## config.mk

```make
export PLATFORM = ihp-sg13g2
export DESIGN_NAME = alu_cmd_sequencer_flat
export DESIGN_NICKNAME = d
export VERILOG_FILES = /design/src/rtl/alu_sys_pkg.sv /design/src/rtl/alu_cmd_sequencer_if.sv /design/src/rtl/alu_cmd_sequencer.sv /design/src/flat_wrapper.sv
export SDC_FILE = /design/constraint.sdc
export NUM_CORES = 1
export LEC_CHECK = 0
export ABC_AREA = 1
export BUFFER_PORTS_ARGS = -buffer_cell sg13g2_buf_2
export CELL_PAD_IN_SITES_DETAIL_PLACEMENT = 0
export CELL_PAD_IN_SITES_GLOBAL_PLACEMENT = 1
export CORE_UTILIZATION = 45
export CTS_CLUSTER_SIZE = 5
export DETAILED_ROUTE_END_ITERATION = 8
export PLACE_DENSITY = 0.84
export SLEW_MARGIN = 10
export SYNTH_ARGS = -nofsm -noshare
export SYNTH_HDL_FRONTEND = slang
export SYNTH_SLANG_ARGS = --single-unit
```

## constraint.sdc

```tcl
create_clock -name CLK -period 1.27 [get_ports CLK]
set_input_delay 0.127 -clock CLK [delete_from_list [all_inputs] [get_ports CLK]]
set_output_delay 0.127 -clock CLK [all_outputs]
set_load 0.05 [all_outputs]
```

## src/rtl/alu_sys_pkg.sv

```systemverilog
// Shared codes for the ALU command path: frame headers, sequencer state
// encoding and the ALU function unit-select field.
package alu_sys_pkg;

    localparam logic [7:0] CMD_ALU_OP  = 8'hCC;
    localparam logic [7:0] CMD_ALU_NOP = 8'hDD;

    localparam int STATE_W = 3;
    localparam logic [STATE_W-1:0] ST_IDLE     = 3'd0;
    localparam logic [STATE_W-1:0] ST_GET_A    = 3'd1;
    localparam logic [STATE_W-1:0] ST_GET_B    = 3'd2;
    localparam logic [STATE_W-1:0] ST_GET_FUN  = 3'd3;
    localparam logic [STATE_W-1:0] ST_ALU_RUN  = 3'd4;
    localparam logic [STATE_W-1:0] ST_ALU_WAIT = 3'd5;
    localparam logic [STATE_W-1:0] ST_SEND_LO  = 3'd6;
    localparam logic [STATE_W-1:0] ST_SEND_HI  = 3'd7;

    // ALU_FUN[3:2] selects the unit, ALU_FUN[1:0] the operation within it
    localparam logic [1:0] UNIT_ARITH = 2'b00;
    localparam logic [1:0] UNIT_LOGIC = 2'b01;
    localparam logic [1:0] UNIT_CMP   = 2'b10;
    localparam logic [1:0] UNIT_SHIFT = 2'b11;

endpackage

```

## src/rtl/alu_cmd_sequencer_if.sv

```systemverilog
// Bundle of RX, ALU and TX-FIFO signals around the command sequencer.
// master = the sequencer, slave = the surrounding RX/ALU/FIFO side.
interface alu_cmd_sequencer_if #(
    parameter int DATA_WIDTH = 8
);
    logic [DATA_WIDTH-1:0]   RX_P_DATA;
    logic                    RX_D_VLD;
    logic [2*DATA_WIDTH-1:0] ALU_OUT;
    logic                    OUT_VALID;
    logic                    FIFO_FULL;
    logic [DATA_WIDTH-1:0]   OP_A;
    logic [DATA_WIDTH-1:0]   OP_B;
    logic [3:0]              ALU_FUN;
    logic                    ALU_EN;
    logic                    CLK_GATE_EN;
    logic [DATA_WIDTH-1:0]   TX_P_DATA;
    logic                    TX_D_VLD;
    logic                    BUSY;

    modport master (
        input  RX_P_DATA, RX_D_VLD, ALU_OUT, OUT_VALID, FIFO_FULL,
        output OP_A, OP_B, ALU_FUN, ALU_EN, CLK_GATE_EN, TX_P_DATA, TX_D_VLD, BUSY
    );

    modport slave (
        output RX_P_DATA, RX_D_VLD, ALU_OUT, OUT_VALID, FIFO_FULL,
        input  OP_A, OP_B, ALU_FUN, ALU_EN, CLK_GATE_EN, TX_P_DATA, TX_D_VLD, BUSY
    );

endinterface

```

## src/rtl/alu_cmd_sequencer.sv

```systemverilog
// Parses ALU command frames from the RX byte stream, runs the ALU once per
// frame and streams the 16-bit result to the TX FIFO, low byte first.
module alu_cmd_sequencer
    import alu_sys_pkg::*;
#(
    parameter int DATA_WIDTH = 8,
    parameter logic [DATA_WIDTH-1:0] ALU_OP_CMD  = DATA_WIDTH'(CMD_ALU_OP),
    parameter logic [DATA_WIDTH-1:0] ALU_NOP_CMD = DATA_WIDTH'(CMD_ALU_NOP),
    parameter int TIMEOUT = 15
) (
    input logic CLK,
    input logic RST,
    alu_cmd_sequencer_if.master bus
);

    localparam int CNT_W = $clog2(TIMEOUT + 1);

    logic [STATE_W-1:0]      state;
    logic [STATE_W-1:0]      state_nxt;
    logic [DATA_WIDTH-1:0]   op_a;
    logic [DATA_WIDTH-1:0]   op_b;
    logic [3:0]              fun;
    logic [2*DATA_WIDTH-1:0] result;
    logic [CNT_W-1:0]        cnt;
    logic                    timed_out;

    assign timed_out = (cnt == CNT_W'(TIMEOUT - 1));

    always_comb begin
        state_nxt = state;
        case (state)
            ST_IDLE: begin
                if (bus.RX_D_VLD) begin
                    if (bus.RX_P_DATA == ALU_OP_CMD)       state_nxt = ST_GET_A;
                    else if (bus.RX_P_DATA == ALU_NOP_CMD) state_nxt = ST_GET_FUN;
                end
            end
            ST_GET_A:    if (bus.RX_D_VLD) state_nxt = ST_GET_B;
            ST_GET_B:    if (bus.RX_D_VLD) state_nxt = ST_GET_FUN;
            ST_GET_FUN:  if (bus.RX_D_VLD) state_nxt = ST_ALU_RUN;
            ST_ALU_RUN:  state_nxt = ST_ALU_WAIT;
            ST_ALU_WAIT: begin
                if (bus.OUT_VALID)  state_nxt = ST_SEND_LO;
                else if (timed_out) state_nxt = ST_IDLE;
            end
            ST_SEND_LO:  if (!bus.FIFO_FULL) state_nxt = ST_SEND_HI;
            ST_SEND_HI:  if (!bus.FIFO_FULL) state_nxt = ST_IDLE;
            default:     state_nxt = ST_IDLE;
        endcase
    end

    always_ff @(posedge CLK or negedge RST) begin
        if (!RST) begin
            state  <= ST_IDLE;
            op_a   <= '0;
            op_b   <= '0;
            fun    <= '0;
            result <= '0;
            cnt    <= '0;
        end else begin
            state <= state_nxt;
            if (state == ST_GET_A && bus.RX_D_VLD)   op_a <= bus.RX_P_DATA;
            if (state == ST_GET_B && bus.RX_D_VLD)   op_b <= bus.RX_P_DATA;
            if (state == ST_GET_FUN && bus.RX_D_VLD) fun  <= bus.RX_P_DATA[3:0];
            if (state == ST_ALU_WAIT && bus.OUT_VALID) result <= bus.ALU_OUT;
            // counter only runs while waiting, so every ALU_WAIT entry starts from zero
            if (state == ST_ALU_WAIT) cnt <= cnt + 1'b1;
            else                      cnt <= '0;
        end
    end

    assign bus.OP_A        = op_a;
    assign bus.OP_B        = op_b;
    assign bus.ALU_FUN     = fun;
    assign bus.ALU_EN      = (state == ST_ALU_RUN);
    assign bus.CLK_GATE_EN = (state == ST_ALU_RUN) || (state == ST_ALU_WAIT);
    assign bus.TX_P_DATA   = (state == ST_SEND_HI) ? result[2*DATA_WIDTH-1:DATA_WIDTH]
                                                   : result[DATA_WIDTH-1:0];
    assign bus.TX_D_VLD    = ((state == ST_SEND_LO) || (state == ST_SEND_HI)) && !bus.FIFO_FULL;
    assign bus.BUSY        = (state != ST_IDLE);

endmodule

```

## src/flat_wrapper.sv

```systemverilog
// flat-port wrapper written by rule: the top's interface ports become plain ports
module alu_cmd_sequencer_flat import alu_sys_pkg::*;
#(
    parameter int DATA_WIDTH = 8,
    parameter logic [DATA_WIDTH-1:0] ALU_OP_CMD  = DATA_WIDTH'(CMD_ALU_OP),
    parameter logic [DATA_WIDTH-1:0] ALU_NOP_CMD = DATA_WIDTH'(CMD_ALU_NOP),
    parameter int TIMEOUT = 15
)
  (CLK, RST, bus_RX_P_DATA, bus_RX_D_VLD, bus_ALU_OUT, bus_OUT_VALID, bus_FIFO_FULL, bus_OP_A, bus_OP_B, bus_ALU_FUN, bus_ALU_EN, bus_CLK_GATE_EN, bus_TX_P_DATA, bus_TX_D_VLD, bus_BUSY);
  alu_cmd_sequencer_if #(.DATA_WIDTH(DATA_WIDTH)) bus_i ();
  input logic CLK;
  input logic RST;
  input wire logic [$bits(bus_i.RX_P_DATA)-1:0] bus_RX_P_DATA;
  input wire logic [$bits(bus_i.RX_D_VLD)-1:0] bus_RX_D_VLD;
  input wire logic [$bits(bus_i.ALU_OUT)-1:0] bus_ALU_OUT;
  input wire logic [$bits(bus_i.OUT_VALID)-1:0] bus_OUT_VALID;
  input wire logic [$bits(bus_i.FIFO_FULL)-1:0] bus_FIFO_FULL;
  output wire logic [$bits(bus_i.OP_A)-1:0] bus_OP_A;
  output wire logic [$bits(bus_i.OP_B)-1:0] bus_OP_B;
  output wire logic [$bits(bus_i.ALU_FUN)-1:0] bus_ALU_FUN;
  output wire logic [$bits(bus_i.ALU_EN)-1:0] bus_ALU_EN;
  output wire logic [$bits(bus_i.CLK_GATE_EN)-1:0] bus_CLK_GATE_EN;
  output wire logic [$bits(bus_i.TX_P_DATA)-1:0] bus_TX_P_DATA;
  output wire logic [$bits(bus_i.TX_D_VLD)-1:0] bus_TX_D_VLD;
  output wire logic [$bits(bus_i.BUSY)-1:0] bus_BUSY;
  assign bus_i.RX_P_DATA = bus_RX_P_DATA;
  assign bus_i.RX_D_VLD = bus_RX_D_VLD;
  assign bus_i.ALU_OUT = bus_ALU_OUT;
  assign bus_i.OUT_VALID = bus_OUT_VALID;
  assign bus_i.FIFO_FULL = bus_FIFO_FULL;
  assign bus_OP_A = bus_i.OP_A;
  assign bus_OP_B = bus_i.OP_B;
  assign bus_ALU_FUN = bus_i.ALU_FUN;
  assign bus_ALU_EN = bus_i.ALU_EN;
  assign bus_CLK_GATE_EN = bus_i.CLK_GATE_EN;
  assign bus_TX_P_DATA = bus_i.TX_P_DATA;
  assign bus_TX_D_VLD = bus_i.TX_D_VLD;
  assign bus_BUSY = bus_i.BUSY;
  alu_cmd_sequencer #(.DATA_WIDTH(DATA_WIDTH), .ALU_OP_CMD(ALU_OP_CMD), .ALU_NOP_CMD(ALU_NOP_CMD), .TIMEOUT(TIMEOUT)) u_core (.CLK(CLK), .RST(RST), .bus(bus_i));
endmodule
```

## ihp-sg13g2_excerpts/config.mk

```make
# From ihp-sg13g2/config.mk (excerpt)
# A value set with ?= is a default, which the design's own settings replace.
export DONT_USE_CELLS += \
sg13g2_lgcp_1 \
sg13g2_sighold \
sg13g2_slgcp_1 \
sg13g2_dfrbp_2
export IO_PLACER_V ?= Metal2
export IO_PLACER_H ?= Metal3
export CORE_MARGIN ?= 17.5
export PLACE_DENSITY ?= 0.65
export MIN_ROUTING_LAYER    ?= Metal2
export MAX_ROUTING_LAYER    ?= Metal5
```

## ihp-sg13g2_excerpts/tech.lef

```lef
# From ihp-sg13g2/lef/sg13g2_tech.lef (excerpt)
LAYER Metal1
  TYPE ROUTING ;
  DIRECTION HORIZONTAL ;
  PITCH 0.42 ;
  WIDTH 0.16 ;
END Metal1
LAYER Metal2
  TYPE ROUTING ;
  DIRECTION VERTICAL ;
  PITCH 0.48 ;
  WIDTH 0.20 ;
END Metal2
LAYER Metal3
  TYPE ROUTING ;
  DIRECTION HORIZONTAL ;
  PITCH 0.42 ;
  WIDTH 0.20 ;
END Metal3
LAYER Metal4
  TYPE ROUTING ;
  DIRECTION VERTICAL ;
  PITCH 0.48 ;
  WIDTH 0.20 ;
END Metal4
LAYER Metal5
  TYPE ROUTING ;
  DIRECTION HORIZONTAL ;
  PITCH 0.42 ;
  WIDTH 0.20 ;
END Metal5
# From ihp-sg13g2/lef/sg13g2_stdcell.lef (excerpt)
SITE CoreSite
  CLASS CORE ;
  SIZE 0.48 BY 3.78 ;
END CoreSite
```

## ihp-sg13g2_excerpts/setRC.tcl

```tcl
# From ihp-sg13g2/setRC.tcl (excerpt)
# Resistance in kohm and capacitance in pF, per um of wire. Final timing uses extracted values instead.
set_layer_rc -layer Metal2 -resistance 2.53519E-03 -capacitance 1.69121E-04
set_layer_rc -layer Metal3 -resistance 1.54329E-03 -capacitance 1.82832E-04
set_layer_rc -layer Metal4 -resistance 6.31424E-04 -capacitance 1.66454E-04
set_layer_rc -layer Metal5 -resistance 6.84051E-04 -capacitance 8.57431E-05
set_wire_rc -signal -resistance 2.07259E-03 -capacitance 1.73072E-04
set_wire_rc -clock -resistance 2.48603E-03 -capacitance 1.44812E-04
```

## ihp-sg13g2_excerpts/cells.lib

```liberty
/* Parts of the Liberty data used for synthesis and timing (excerpt, values as in the source).
   Cells: for some kinds of gate, the type with the most total area after synthesis of run 1. Some
   cells of the worst setup path after synthesis of run 1 are included. Some of that path's arcs
   have their delay table, in full. Everything else is left out. */
/* ihp-sg13g2/lib/sg13g2_stdcell_typ_1p20V_25C.lib */
library (sg13g2_stdcell_typ_1p20V_25C) {
  delay_model : table_lookup;
  capacitive_load_unit (1,pf);
  leakage_power_unit : "1pW";
  time_unit : "1ns";
  voltage_unit : "1V";
  input_threshold_pct_fall : 50;
  input_threshold_pct_rise : 50;
  nom_temperature : 25;
  nom_voltage : 1.2;
  output_threshold_pct_fall : 50;
  output_threshold_pct_rise : 50;
  slew_lower_threshold_pct_fall : 20;
  slew_lower_threshold_pct_rise : 20;
  slew_upper_threshold_pct_fall : 80;
  slew_upper_threshold_pct_rise : 80;
  operating_conditions (sg13g2_stdcell_typ_1p20V_25C) {
    process : 1;
    temperature : 25;
    voltage : 1.2;
  }
  lu_table_template (TIMING_DELAY_7x7ds1) {
    variable_1 : input_net_transition;
    variable_2 : total_output_net_capacitance;
  }
  cell (sg13g2_buf_8) {
    area : 23.5872;
    pin (X) {
      direction : "output";
      function : "A";
      timing () {
        related_pin : "A";
        timing_sense : positive_unate;
        timing_type : combinational;
        cell_rise (TIMING_DELAY_7x7ds1) {
          index_1 ("0.0186, 0.0966, 0.174, 0.3294, 0.6408, 1.263, 2.5074");
          index_2 ("0.001, 0.1872, 0.312, 0.5184, 0.864, 1.44, 2.4");
          values ( \
            "0.0558704, 0.128711, 0.172578, 0.244419, 0.365035, 0.565099, 0.898737", \
            "0.0936785, 0.167695, 0.211413, 0.283443, 0.403843, 0.604508, 0.938082", \
            "0.118276, 0.194256, 0.23788, 0.309986, 0.430223, 0.630608, 0.964049", \
            "0.153844, 0.234287, 0.277558, 0.348997, 0.468887, 0.668695, 1.00243", \
            "0.202884, 0.292883, 0.335451, 0.406911, 0.526009, 0.725633, 1.05896", \
            "0.269509, 0.377137, 0.419155, 0.489546, 0.608051, 0.806617, 1.13888", \
            "0.359444, 0.487487, 0.536873, 0.606497, 0.725066, 0.923544, 1.25452" \
          );
        }
      }
    }
    pin (A) {
      direction : "input";
      capacitance : 0.00856578;
      rise_capacitance : 0.00870885;
      fall_capacitance : 0.00842272;
    }
  }
  cell (sg13g2_dfrbpq_1) {
    area : 48.9888;
    cell_leakage_power : 510.516;
    pin (Q) {
      direction : "output";
      function : "IQ";
    }
    pin (CLK) {
      direction : "input";
      capacitance : 0.00276968;
      rise_capacitance : 0.00296935;
      fall_capacitance : 0.00253673;
    }
    pin (D) {
      direction : "input";
      capacitance : 0.00141962;
      rise_capacitance : 0.00140953;
      fall_capacitance : 0.00142972;
    }
    pin (RESET_B) {
      direction : "input";
      capacitance : 0.00508666;
      rise_capacitance : 0.00509659;
      fall_capacitance : 0.00507838;
    }
    ff (IQ,IQN) {
      clear : "RESET_B'";
      clocked_on : "CLK";
      next_state : "D";
    }
  }
  cell (sg13g2_mux2_1) {
    area : 18.144;
    cell_leakage_power : 246.339;
    pin (X) {
      direction : "output";
      function : "(!S*A0)+(S*A1)";
    }
    pin (A0) {
      direction : "input";
      capacitance : 0.00278055;
      rise_capacitance : 0.00282301;
      fall_capacitance : 0.00273808;
    }
    pin (A1) {
      direction : "input";
      capacitance : 0.00288461;
      rise_capacitance : 0.0029269;
      fall_capacitance : 0.00284232;
    }
    pin (S) {
      direction : "input";
      capacitance : 0.00505031;
      rise_capacitance : 0.00509659;
      fall_capacitance : 0.00500403;
    }
  }
  cell (sg13g2_nand2_1) {
    area : 7.2576;
    cell_leakage_power : 81.2456;
    pin (Y) {
      direction : "output";
      function : "!(A*B)";
    }
    pin (A) {
      direction : "input";
      capacitance : 0.00288593;
      rise_capacitance : 0.00292764;
      fall_capacitance : 0.00284422;
    }
    pin (B) {
      direction : "input";
      capacitance : 0.00297812;
      rise_capacitance : 0.00309603;
      fall_capacitance : 0.0028602;
    }
  }
  cell (sg13g2_nor2_2) {
    area : 10.8864;
    pin (Y) {
      direction : "output";
      function : "!(A+B)";
      timing () {
        related_pin : "B";
        timing_sense : negative_unate;
        timing_type : combinational;
        cell_rise (TIMING_DELAY_7x7ds1) {
          index_1 ("0.0186, 0.0966, 0.174, 0.3294, 0.6408, 1.263, 2.5074");
          index_2 ("0.001, 0.0234, 0.039, 0.0648, 0.108, 0.18, 0.3");
          values ( \
            "0.0310609, 0.0993172, 0.144975, 0.219761, 0.344584, 0.552478, 0.899323", \
            "0.0515849, 0.133242, 0.179925, 0.255235, 0.380412, 0.588677, 0.935714", \
            "0.062146, 0.161613, 0.212425, 0.289809, 0.415365, 0.623506, 0.970105", \
            "0.0767924, 0.204997, 0.266687, 0.354271, 0.486423, 0.696637, 1.04305", \
            "0.0960221, 0.26652, 0.346924, 0.456857, 0.612191, 0.839146, 1.19266", \
            "0.121341, 0.34647, 0.454533, 0.599503, 0.797765, 1.07213, 1.46405", \
            "0.153764, 0.45101, 0.594452, 0.790402, 1.05603, 1.41106, 1.90204" \
          );
        }
      }
    }
    pin (A) {
      direction : "input";
      capacitance : 0.00580332;
      rise_capacitance : 0.0057576;
      fall_capacitance : 0.00584904;
    }
    pin (B) {
      direction : "input";
      capacitance : 0.00560432;
      rise_capacitance : 0.00575112;
      fall_capacitance : 0.00545751;
    }
  }
}
```

# The excerpt's cells in the synthesized netlist of run 1
[synth_cell_usage]
columns = ["cell", "count", "area_um2"]
rows = [
  ["dfrbpq_1", 43, 2106.5],
  ["mux2_1", 24, 435.5],
  ["nand2_1", 33, 239.5],
  ["buf_8", 3, 70.8],
  ["nor2_2", 3, 32.7],
  ["other types (16)", 81, 691.3],
  ["all cells", 187, 3576.2],
]

# Worst setup path after synthesis of run 1, arc by arc
# OpenSTA, ideal clock, no wires.
[synth_path_start]
path_type = "reg-to-output"
launch_clk_at_ns = 0.0000
[synth_arcs]
columns = ["cell", "arc", "edges", "input_slew_ns", "load_cap_pF", "arc_delay_ns"]
rows = [
  ["dfrbpq_1", "CLK -> Q", "rise -> rise", 0.0000, 0.0087, 0.1698],
  ["buf_8", "A -> X", "rise -> rise", 0.0467, 0.0302, 0.0810],
  ["inv_2", "A -> Y", "rise -> fall", 0.0297, 0.0083, 0.0290],
  ["nor2_2", "B -> Y", "fall -> rise", 0.0208, 0.0586, 0.2028],
  ["inv_1", "A -> Y", "rise -> fall", 0.2556, 0.0057, 0.0829],
  ["nor2_1", "B -> Y", "fall -> rise", 0.0622, 0.0500, 0.3411],
]
[synth_capture]
arrival_time_ns = 0.9066
t_required_ns = 1.1430
setup_slack_ns = 0.2364

==> run metrics, run 1 <==
status completed; post-synthesis cell type count 21; post-DP HPWL 5090 um; synth warn 1; I/O Buffers 60; CTS Hold Bufs 0; Max Buffers Root-to-Sink 2; area of the multi-input gates 1240 sq um; ANT cells 0; DR iter-0 viols 46; TritonCTS clock tree built; WL per Instance 23.7 um; register area 2110 sq um; Worst Tran Pin Value 0.229 ns; final setup violation count 0; Hold Violations, Final 0; area of the die 15400 sq um; GRT Total Usage 0.0594; flop-to-flop setup slack 0.23 ns; die extent in x 124 um; Antenna Violating Nets Remaining 0; DR pass1 iterations 4; number of fill cells 433; initial antenna violation count 0; Placed Area 4120 sq um; synthesized instance count 187; most common cell after layout, fill and taps aside buf_2; Setup TNS 0 ns; Hold Path End u_core.result[12]; type of the most critical hold path primary input to flip-flop; fin crit period 1.18 ns; tap cells 0; Max Cap Viol 0; Clock Latency Late Sink 0.22 ns; GRT overflow 0; Tcrit/Tclk final 0.928; clk sinks 43; Max-slew headroom 0.909; DIE HEIGHT 124 um; reg2reg start u_core.state[0]; Req. time, crit path 1.14 ns; std cell rows 23; Leak 237 nW; max-fanout violation count 0; WL final 6410 um; Syn Area/Cell 19.1 sq um; Final #Nets 296; Placer Congestion 0.461; cts repair resizes 0; Worst EP arrival 1.05 ns; largest net degree at the start of global routing 9; clock slew at reported path FFs 0.05 ns; share of layout cells above drive strength 1 0.304; Post-CTS Setup Inserts 0; RR Endpoint u_core.state[0]; first-pass GRT wire length 10000 um; starting density of the core 0.463; Post-Syn Area 3580 sq um; number of global-route vias before repair 1547; final instance area 4280 sq um; Crit. End Element output port; Clock Skews 0.00472 ns; #FFs+latches synth 43; core area 7720 sq um; H-tree depth 3; RSZ-0062 raised after global routing false; Worst Path Max Fanout 8; sequential area share after synthesis 0.589; Critical Path Source Type flip-flop; DR vias 1479; fmax 848 MHz; VDD IR max 11.3 mV; I/O pin count 61; DRC viols 0; Area Growth Syn to Fin 19.6%; CTS Buf Count 9; critical path class flip-flop to output port; R2R cell count 6; final-report max-slew violation count 0; syn nets 216; vias per std cell 5.48; Cell Pwr Density 1250 nW/um^2; worst hold path startpoint bus_ALU_OUT[12]; most frequent cells in the layout buf_2, dfrbpq_1, nand2_1, mux2_1; root buffer cell buf_4; worst hold stages 2
## Yosys cell counts, drive strengths merged
cell type	number	area [sq um]
nand3b	1	12.7
nand4	1	10.9
inv	17	99.8
nand2	37	283
mux2	24	435
nor2	14	112
dfrbpq	43	2110
o21ai	20	181
buf	8	129
nand2b	2	18.1
nor3	4	36.3
a21oi	3	32.7
nor2b	3	27.2
nand3	10	90.7
## registers in the layout, indices dropped and copies added, names as in the netlist
signal / count
u_core.bus.ALU_FUN: 4
u_core.bus.OP_A: 8
u_core.bus.OP_B: 8
u_core.cnt: 4
u_core.result: 16
u_core.state: 3
## logic make-up after synthesis
| family | count (synthesis) | share of synthesized area |
|---|---|---|
| muxes | 24 | 0.122 |
| AOI/OAI and AO/OA | 23 | 0.0599 |
| and+or+nand+nor | 72 | 0.165 |
| DFF | 43 | 0.589 |
| buffers and inverters | 25 | 0.0639 |
## worst max path at each step
stage,start,to
global placement,u_core.state[0],u_core.state[0]
finish,u_core.state[1],bus_TX_P_DATA[2]
CTS,u_core.state[1],bus_TX_P_DATA[6]
global route,u_core.state[1],bus_TX_P_DATA[0]
detailed placement,u_core.state[0],u_core.state[0]
floorplan,u_core.state[2],bus_ALU_EN
## critical path: stages, from the launching register on
cell	delay, ns
dfrbpq_1	0.26
nand3_1	0.11
buf_2	0.16
mux2_1	0.16
buf_2	0.14
## routing by layer
layer / GRT usage / wire, um
Metal5: 0 / 0
Metal4: 0 / 113
Metal3: 0.0892 / 2770
Metal2: 0.157 / 3520
## power by group
group | internal [mW] | switching, mW | total (mW)
Combinational | 0.674 | 1.28 | 1.96
Clock | 0.272 | 0.295 | 0.567
Sequential | 2.62 | 0.202 | 2.82
Total | 3.56 | 1.78 | 5.34
## metrics by stage
stage	power, mW	util	setup slack, ns	hold slack, ns	instances
2_1_floorplan	4.30	-	0.236	0.224	187
3_3_place_gp	4.80	0.533	0.232	0.276	256
3_5_place_dp	4.82	0.533	0.241	0.282	256
4_1_cts	5.40	0.554	0.0149	0.0834	270
5_1_grt	5.61	0.554	0.000295	0.0661	270
6_report	5.34	0.554	0.0911	0.0951	270
## layout make-up
cell class	instances	area share
multi-input combinational	119	0.290
clock buffer	9	0.0305
clock inverter	5	0.00636
sequential	43	0.492
timing repair buffer	77	0.157
inverter	17	0.0233
Power figures use the tool's default switching activity.
==> run 2, diff against run 1 <==
- CORE_ASPECT_RATIO: not set -> 0.8
- CORE_UTILIZATION: 45 -> 42
- PLACE_DENSITY: 0.84 -> 0.79
- clock period: 1.27 -> 1.1 ns (I/O delays scaled with it)
==> run 2 against run 1 <==
Compared with the run above:
- register-to-register slack got worse by 0.14 ns
- via count decreased by 0.54%
- flip-flop and latch count stayed put
- final cell count up 2.2%
- hold slack worse by 0.025 ns
- critical path depth unchanged
==> run metrics, run 2 (synthesis gave the netlist of run 1 again) <==
status completed (unchanged); Leak 257 nW (was 237 nW); Worst EP arrival 0.93 ns (was 1.05 ns); Hold Violations, Final 0 (unchanged); fin crit period 1.04 ns; Worst Tran Pin Value 0.229 ns (about the same); WL final 6320 um (was 6410 um); number of global-route vias before repair 1665 (was 1547); RR Endpoint u_core.result[4] (was u_core.state[0]); die extent in x 138 um (was 124 um); Req. time, crit path 0.99 ns (was 1.14 ns); VDD IR max 12.1 mV (was 11.3 mV); share of layout cells above drive strength 1 0.341 (was 0.304); clk sinks 43 (unchanged); global-route layer with the greatest usage Metal2 (unchanged); most common cell after layout, fill and taps aside buf_2 (unchanged); final setup violation count 0 (unchanged); DIE HEIGHT 118 um (was 124 um); fmax 960 MHz; Max-slew headroom 0.909 (about the same); GRT Metal4 Usage 0 (unchanged); critical path class flip-flop to output port (unchanged); Max Buffers Root-to-Sink 2 (unchanged); DR vias 1471 (was 1479); WL per Instance 22.9 um (was 23.7 um); max-fanout violation count 0 (unchanged); H-tree depth 3 (unchanged); reg2reg start u_core.state[1] (was u_core.state[0]); first-pass GRT wire length 10200 um (was 10000 um); I/O pin count 61 (unchanged); clock slew at reported path FFs 0.05 ns (about the same); Crit. Startpoint u_core.state[0] (was u_core.state[1]); I/O Buffers 60 (unchanged); final-report max-slew violation count 0 (unchanged); Tcrit/Tclk final 0.947; max reg flops 16 (unchanged); Metal3 global-route usage 0.0976 (was 0.0892); DR pass1 iterations 4 (unchanged); PnR worst setup slack 0.0580 ns (was 0.0911 ns); vias per std cell 5.33 (was 5.48); Clock Latency Late Sink 0.23 ns (was 0.22 ns); initial antenna violation count 0 (unchanged); Area Growth Syn to Fin 26.1% (was 19.6%); TritonCTS clock tree built (unchanged); R2R cell count 5 (was 6); placed cells 257 (was 256); Reg with most FFs u_core.result (unchanged); GR Util Metal2 0.132 (was 0.157); CTS Buf Count 9 (unchanged); root buffer cell buf_4 (unchanged); Placer Congestion 0.511 (was 0.461); most frequent cells in the layout buf_2, dfrbpq_1, nand2_1, mux2_1 (unchanged); flop-to-flop setup slack 0.09 ns (was 0.23 ns); post-DP HPWL 5110 um (was 5090 um); GRT overflow 0 (unchanged); Worst Path Max Fanout 8 (unchanged); Worst Setup Slack post-DPL 0.0480 ns (was 0.241 ns); Critical Path Source Type flip-flop (unchanged); Cell Pwr Density 1450 nW/um^2 (was 1250 nW/um^2); tap cells 0 (unchanged); largest net degree at the start of global routing 9 (unchanged); non-filler cells, final 276 (was 270); Max Cap Viol 0 (unchanged); Antenna Violating Nets Remaining 0 (unchanged); std cell rows 21 (was 23); area of the die 16200 sq um (was 15400 sq um); Crit. End Element output port (unchanged); Setup crit end bus_TX_P_DATA[1] (was bus_TX_P_DATA[2]); post-layout util 0.553 (was 0.554); ANT cells 0 (unchanged); starting density of the core 0.439 (was 0.463); Clock Skews 0.00505 ns (was 0.00472 ns); DRC viols 0 (unchanged); Final #Nets 302 (was 296); RSZ-0062 raised after global routing true (was false); GRT Total Usage 0.0563 (was 0.0594); type of the most critical hold path primary input to flip-flop (unchanged); DR iter-0 viols 69 (was 46); core area 8150 sq um (was 7720 sq um)
==> run 2: layer usage <==
| layer | wire length, um | vias to the layer above |
|---|---|---|
| Metal3 | 2940 | 4 |
| Metal4 | 6 | 0 |
| Metal1 | - | 826 |
| Metal2 | 3380 | 641 |
| Metal5 | 0 | - |
==> run 2: per-stage QoR <==
| stage | power [mW] | hold WS, ns | area, sq um | setup TNS, ns |
|---|---|---|---|---|
| floorplan | 4.96 | 0.207 | 3580 | 0 |
| global placement | 5.55 | 0.277 | 4130 | 0 |
| detailed placement | 5.57 | 0.280 | 4130 | 0 |
| CTS | 6.37 | 0.0596 | 4380 | 0 |
| global route | 6.89 | 0.0515 | 4510 | -0.0785 |
| finish | 6.55 | 0.0702 | 4510 | 0 |
==> run 2: area by class of cell <==
type                            instances  area, sq um
Clock buffer                            9          131
Clock inverter                          5         27.2
Fill cell                             450         3640
Inverter                               17         99.8
Multi-Input combinational cell        119         1250
Sequential cell                        43         2110
Timing Repair Buffer                   83          893
==> run 2: power by group <==
part | internal, mW | switching, mW | total (mW)
registers | 3.03 | 0.211 | 3.24
logic | 1.09 | 1.55 | 2.64
clock network | 0.314 | 0.352 | 0.666
==> run 2: what timing repair did <==
item	in CTS	in global routing
hold endpoints to repair	0	0
pin swaps	1	3
gates resized for setup	14	15
setup buffers	3	2
setup endpoints to repair	9	28
hold buffers	0	0
==> run 2: how the worst min path moves through the flow <==
| stage | start | end | slack, ns | cells after the start |
|---|---|---|---|---|
| final | bus_ALU_OUT[11] | u_core.result[11] | 0.07 | 2 |
| after global routing | bus_ALU_OUT[0] | u_core.result[0] | 0.05 | 2 |
| after CTS | bus_ALU_OUT[12] | u_core.result[12] | 0.06 | 2 |
| after detailed placement | u_core.bus.OP_B[7] | u_core.bus.OP_B[7] | 0.28 | 2 |
| after global placement | u_core.cnt[0] | u_core.cnt[0] | 0.28 | 1 |
| after floorplan | RST | u_core.bus.ALU_FUN[0] | 0.21 | 0 |
==> run 2: worst max-delay path, cell delays in order (launching register included) <==
cell and delay (ns):
dfrbpq_2 0.21, nand3_1 0.12, buf_8 0.13, mux2_1 0.15
buf_8 0.10
==> run 3, diff against run 2 <==
- PLACE_DENSITY: 0.79 -> 0.91
==> run 3 against run 2 <==
Compared with the run above:
- utilization fell by 0.22 points
- sequential power increased by 1%
- critical endpoint is now bus_TX_P_DATA[6]
- maximum frequency down 1.9%
- largest cell class unchanged
- count of clock-buffer cells in the layout unchanged
- hold slack improved by 0.00092 ns
- global-route usage grew 0.17 points
- wire length is 3.7% higher
- final cell count fell by 0.36%
==> run metrics, run 3 (synthesis gave the netlist of run 1 again) <==
VDD IR max 12.8 mV (was 12.1 mV); TritonCTS clock tree built (unchanged); Clock Skews 0.00491 ns (was 0.00505 ns); DRC viols 0 (unchanged); most common cell after layout, fill and taps aside buf_2 (unchanged); H-tree depth 3 (unchanged); root buffer cell buf_4 (unchanged); status completed (unchanged); Worst EP arrival 0.95 ns (was 0.93 ns); Tcrit/Tclk final 0.966 (was 0.947); I/O pin count 61 (unchanged); Hold Path End u_core.result[8] (was u_core.result[11]); Seq pwr share 0.502 (was 0.495); Hold Violations, Final 0 (unchanged); starting density of the core 0.439 (unchanged); reg2reg start u_core.state[0] (was u_core.state[1]); clk sinks 43 (unchanged); RR Endpoint u_core.result[10] (was u_core.result[4]); CTS Buf Count 9 (unchanged); final-report max-slew violation count 0 (unchanged); Placer Congestion 0.487 (was 0.511); worst hold stages 2 (unchanged); Cell Pwr Density 1450 nW/um^2 (about the same); Min Hold Slack 0.0711 ns (was 0.0702 ns); area of the die 16200 sq um (unchanged); number of fill cells 444 (was 450); Req. time, crit path 0.99 ns (about the same); Worst Tran Pin Value 0.191 ns (was 0.229 ns); DR iter-0 viols 53 (was 69); die extent in x 138 um (unchanged); sw frac 0.323 (about the same); Final #Nets 301 (was 302); DIE HEIGHT 118 um (unchanged); first-pass GRT wire length 10300 um (was 10200 um); Max Buffers Root-to-Sink 2 (unchanged); Max-slew headroom 0.924 (was 0.909); R2R cell count 6 (was 5); Reg with most FFs u_core.result (unchanged); GRT Total Usage 0.0580 (was 0.0563); core area 8150 sq um (unchanged); P_sw 2.11 mW (was 2.12 mW); Total Power 6.53 mW (was 6.55 mW); Worst Setup Slack post-DPL 0.0753 ns (was 0.0480 ns); max reg flops 16 (unchanged); ANT cells 0 (unchanged); vias per std cell 5.44 (was 5.33); Pint 4.42 mW (was 4.43 mW); std cell rows 21 (unchanged); number of global-route vias before repair 1598 (was 1665); DR pass1 iterations 4 (unchanged); clock share of power 0.100 (was 0.102); most frequent cells in the layout buf_2, dfrbpq_1, nand2_1, mux2_1 (unchanged); Gate power share 0.398 (was 0.403); critical path class flip-flop to output port (unchanged); final setup violation count 0 (unchanged); Critical Path Source Type flip-flop (unchanged); flop-to-flop setup slack 0.11 ns (was 0.09 ns); I/O Buffers 60 (unchanged); worst hold path startpoint bus_ALU_OUT[8] (was bus_ALU_OUT[11]); RSZ-0062 raised after global routing true (unchanged); fin crit period 1.06 ns (was 1.04 ns); DR vias 1496 (was 1471); fmax 941 MHz (was 960 MHz); WL final 6550 um (was 6320 um); GRT overflow 0 (unchanged); Max Cap Viol 0 (unchanged); Area Growth Syn to Fin 25.6% (was 26.1%); share of layout cells above drive strength 1 0.331 (was 0.341); type of the most critical hold path primary input to flip-flop (unchanged); Leak 261 nW (was 257 nW); clock slew at reported path FFs 0.04 ns (was 0.05 ns); largest net degree at the start of global routing 9 (unchanged); Clock Latency Late Sink 0.23 ns (about the same); tap cells 0 (unchanged); Worst Path Max Fanout 8 (unchanged); WL per Instance 23.8 um (was 22.9 um); max-fanout violation count 0 (unchanged); PnR worst setup slack 0.0376 ns (was 0.0580 ns); post-DP HPWL 5220 um (was 5110 um); Crit. End Element output port (unchanged); initial antenna violation count 0 (unchanged); Antenna Violating Nets Remaining 0 (unchanged)
==> run 3: what timing repair did <==
item | CTS | global route
setup buffers | 0 | 4
hold buffers | 0 | 0
setup endpoints to repair | 8 | 9
hold endpoints to repair | 0 | 0
pin swaps | 0 | 1
resized for setup | 9 | 17
==> run 3: worst max path at each step <==
stage	from	slack, ns	endpoint	depth (start not counted)
global placement	u_core.state[0]	0.13	u_core.result[0]	5
detailed placement	u_core.state[0]	0.08	u_core.result[9]	5
global route	u_core.state[2]	-0.03	bus_TX_P_DATA[0]	4
finish	u_core.state[2]	0.04	bus_TX_P_DATA[6]	4
floorplan	u_core.state[2]	0.08	bus_ALU_EN	5
CTS	u_core.state[1]	0.002	bus_TX_P_DATA[2]	4
==> run 3: power groups by stage <==
stage	Clock, mW	Sequential [mW]	Combinational (mW)
detailed placement	0	3.31	2.27
global route	0.740	3.33	2.78
finish	0.655	3.28	2.60
global placement	0	3.30	2.24
CTS	0.675	3.29	2.33
floorplan	0	3.74	1.23
==> run 3: area by class of cell <==
type                       instances  area, sq um  share of cell area
clock inverter                     5         27.2             0.00606
clock buffer                       9          131              0.0291
inverter                          17         99.8              0.0222
timing repair buffer              82          878               0.195
sequential                        43         2110               0.470
multi-input combinational        119         1240               0.277
==> run 3: worst max-delay path, stage by stage (launching register included) <==
cell and delay, ns:
dfrbpq_2 0.23, nand3_1 0.13, buf_8 0.12, mux2_1 0.16
buf_8 0.10
==> run 3: per-layer routing <==
metal	routed length, um	up-vias	global-route usage
Metal3	2940	16	0.0946
Metal5	0	-	0
Metal4	84	0	0.00145
Metal1	-	820	-
Metal2	3530	660	0.142
==> run 3: per-stage QoR <==
step	util	TNS, ns	cell area (sq um)	cells
5_1_grt	0.551	-0.181	4490	275
3_5_place_dp	0.507	0	4130	257
2_1_floorplan	-	0	3580	187
3_3_place_gp	0.507	0	4130	257
6_report	0.551	0	4490	275
4_1_cts	0.531	0	4330	271
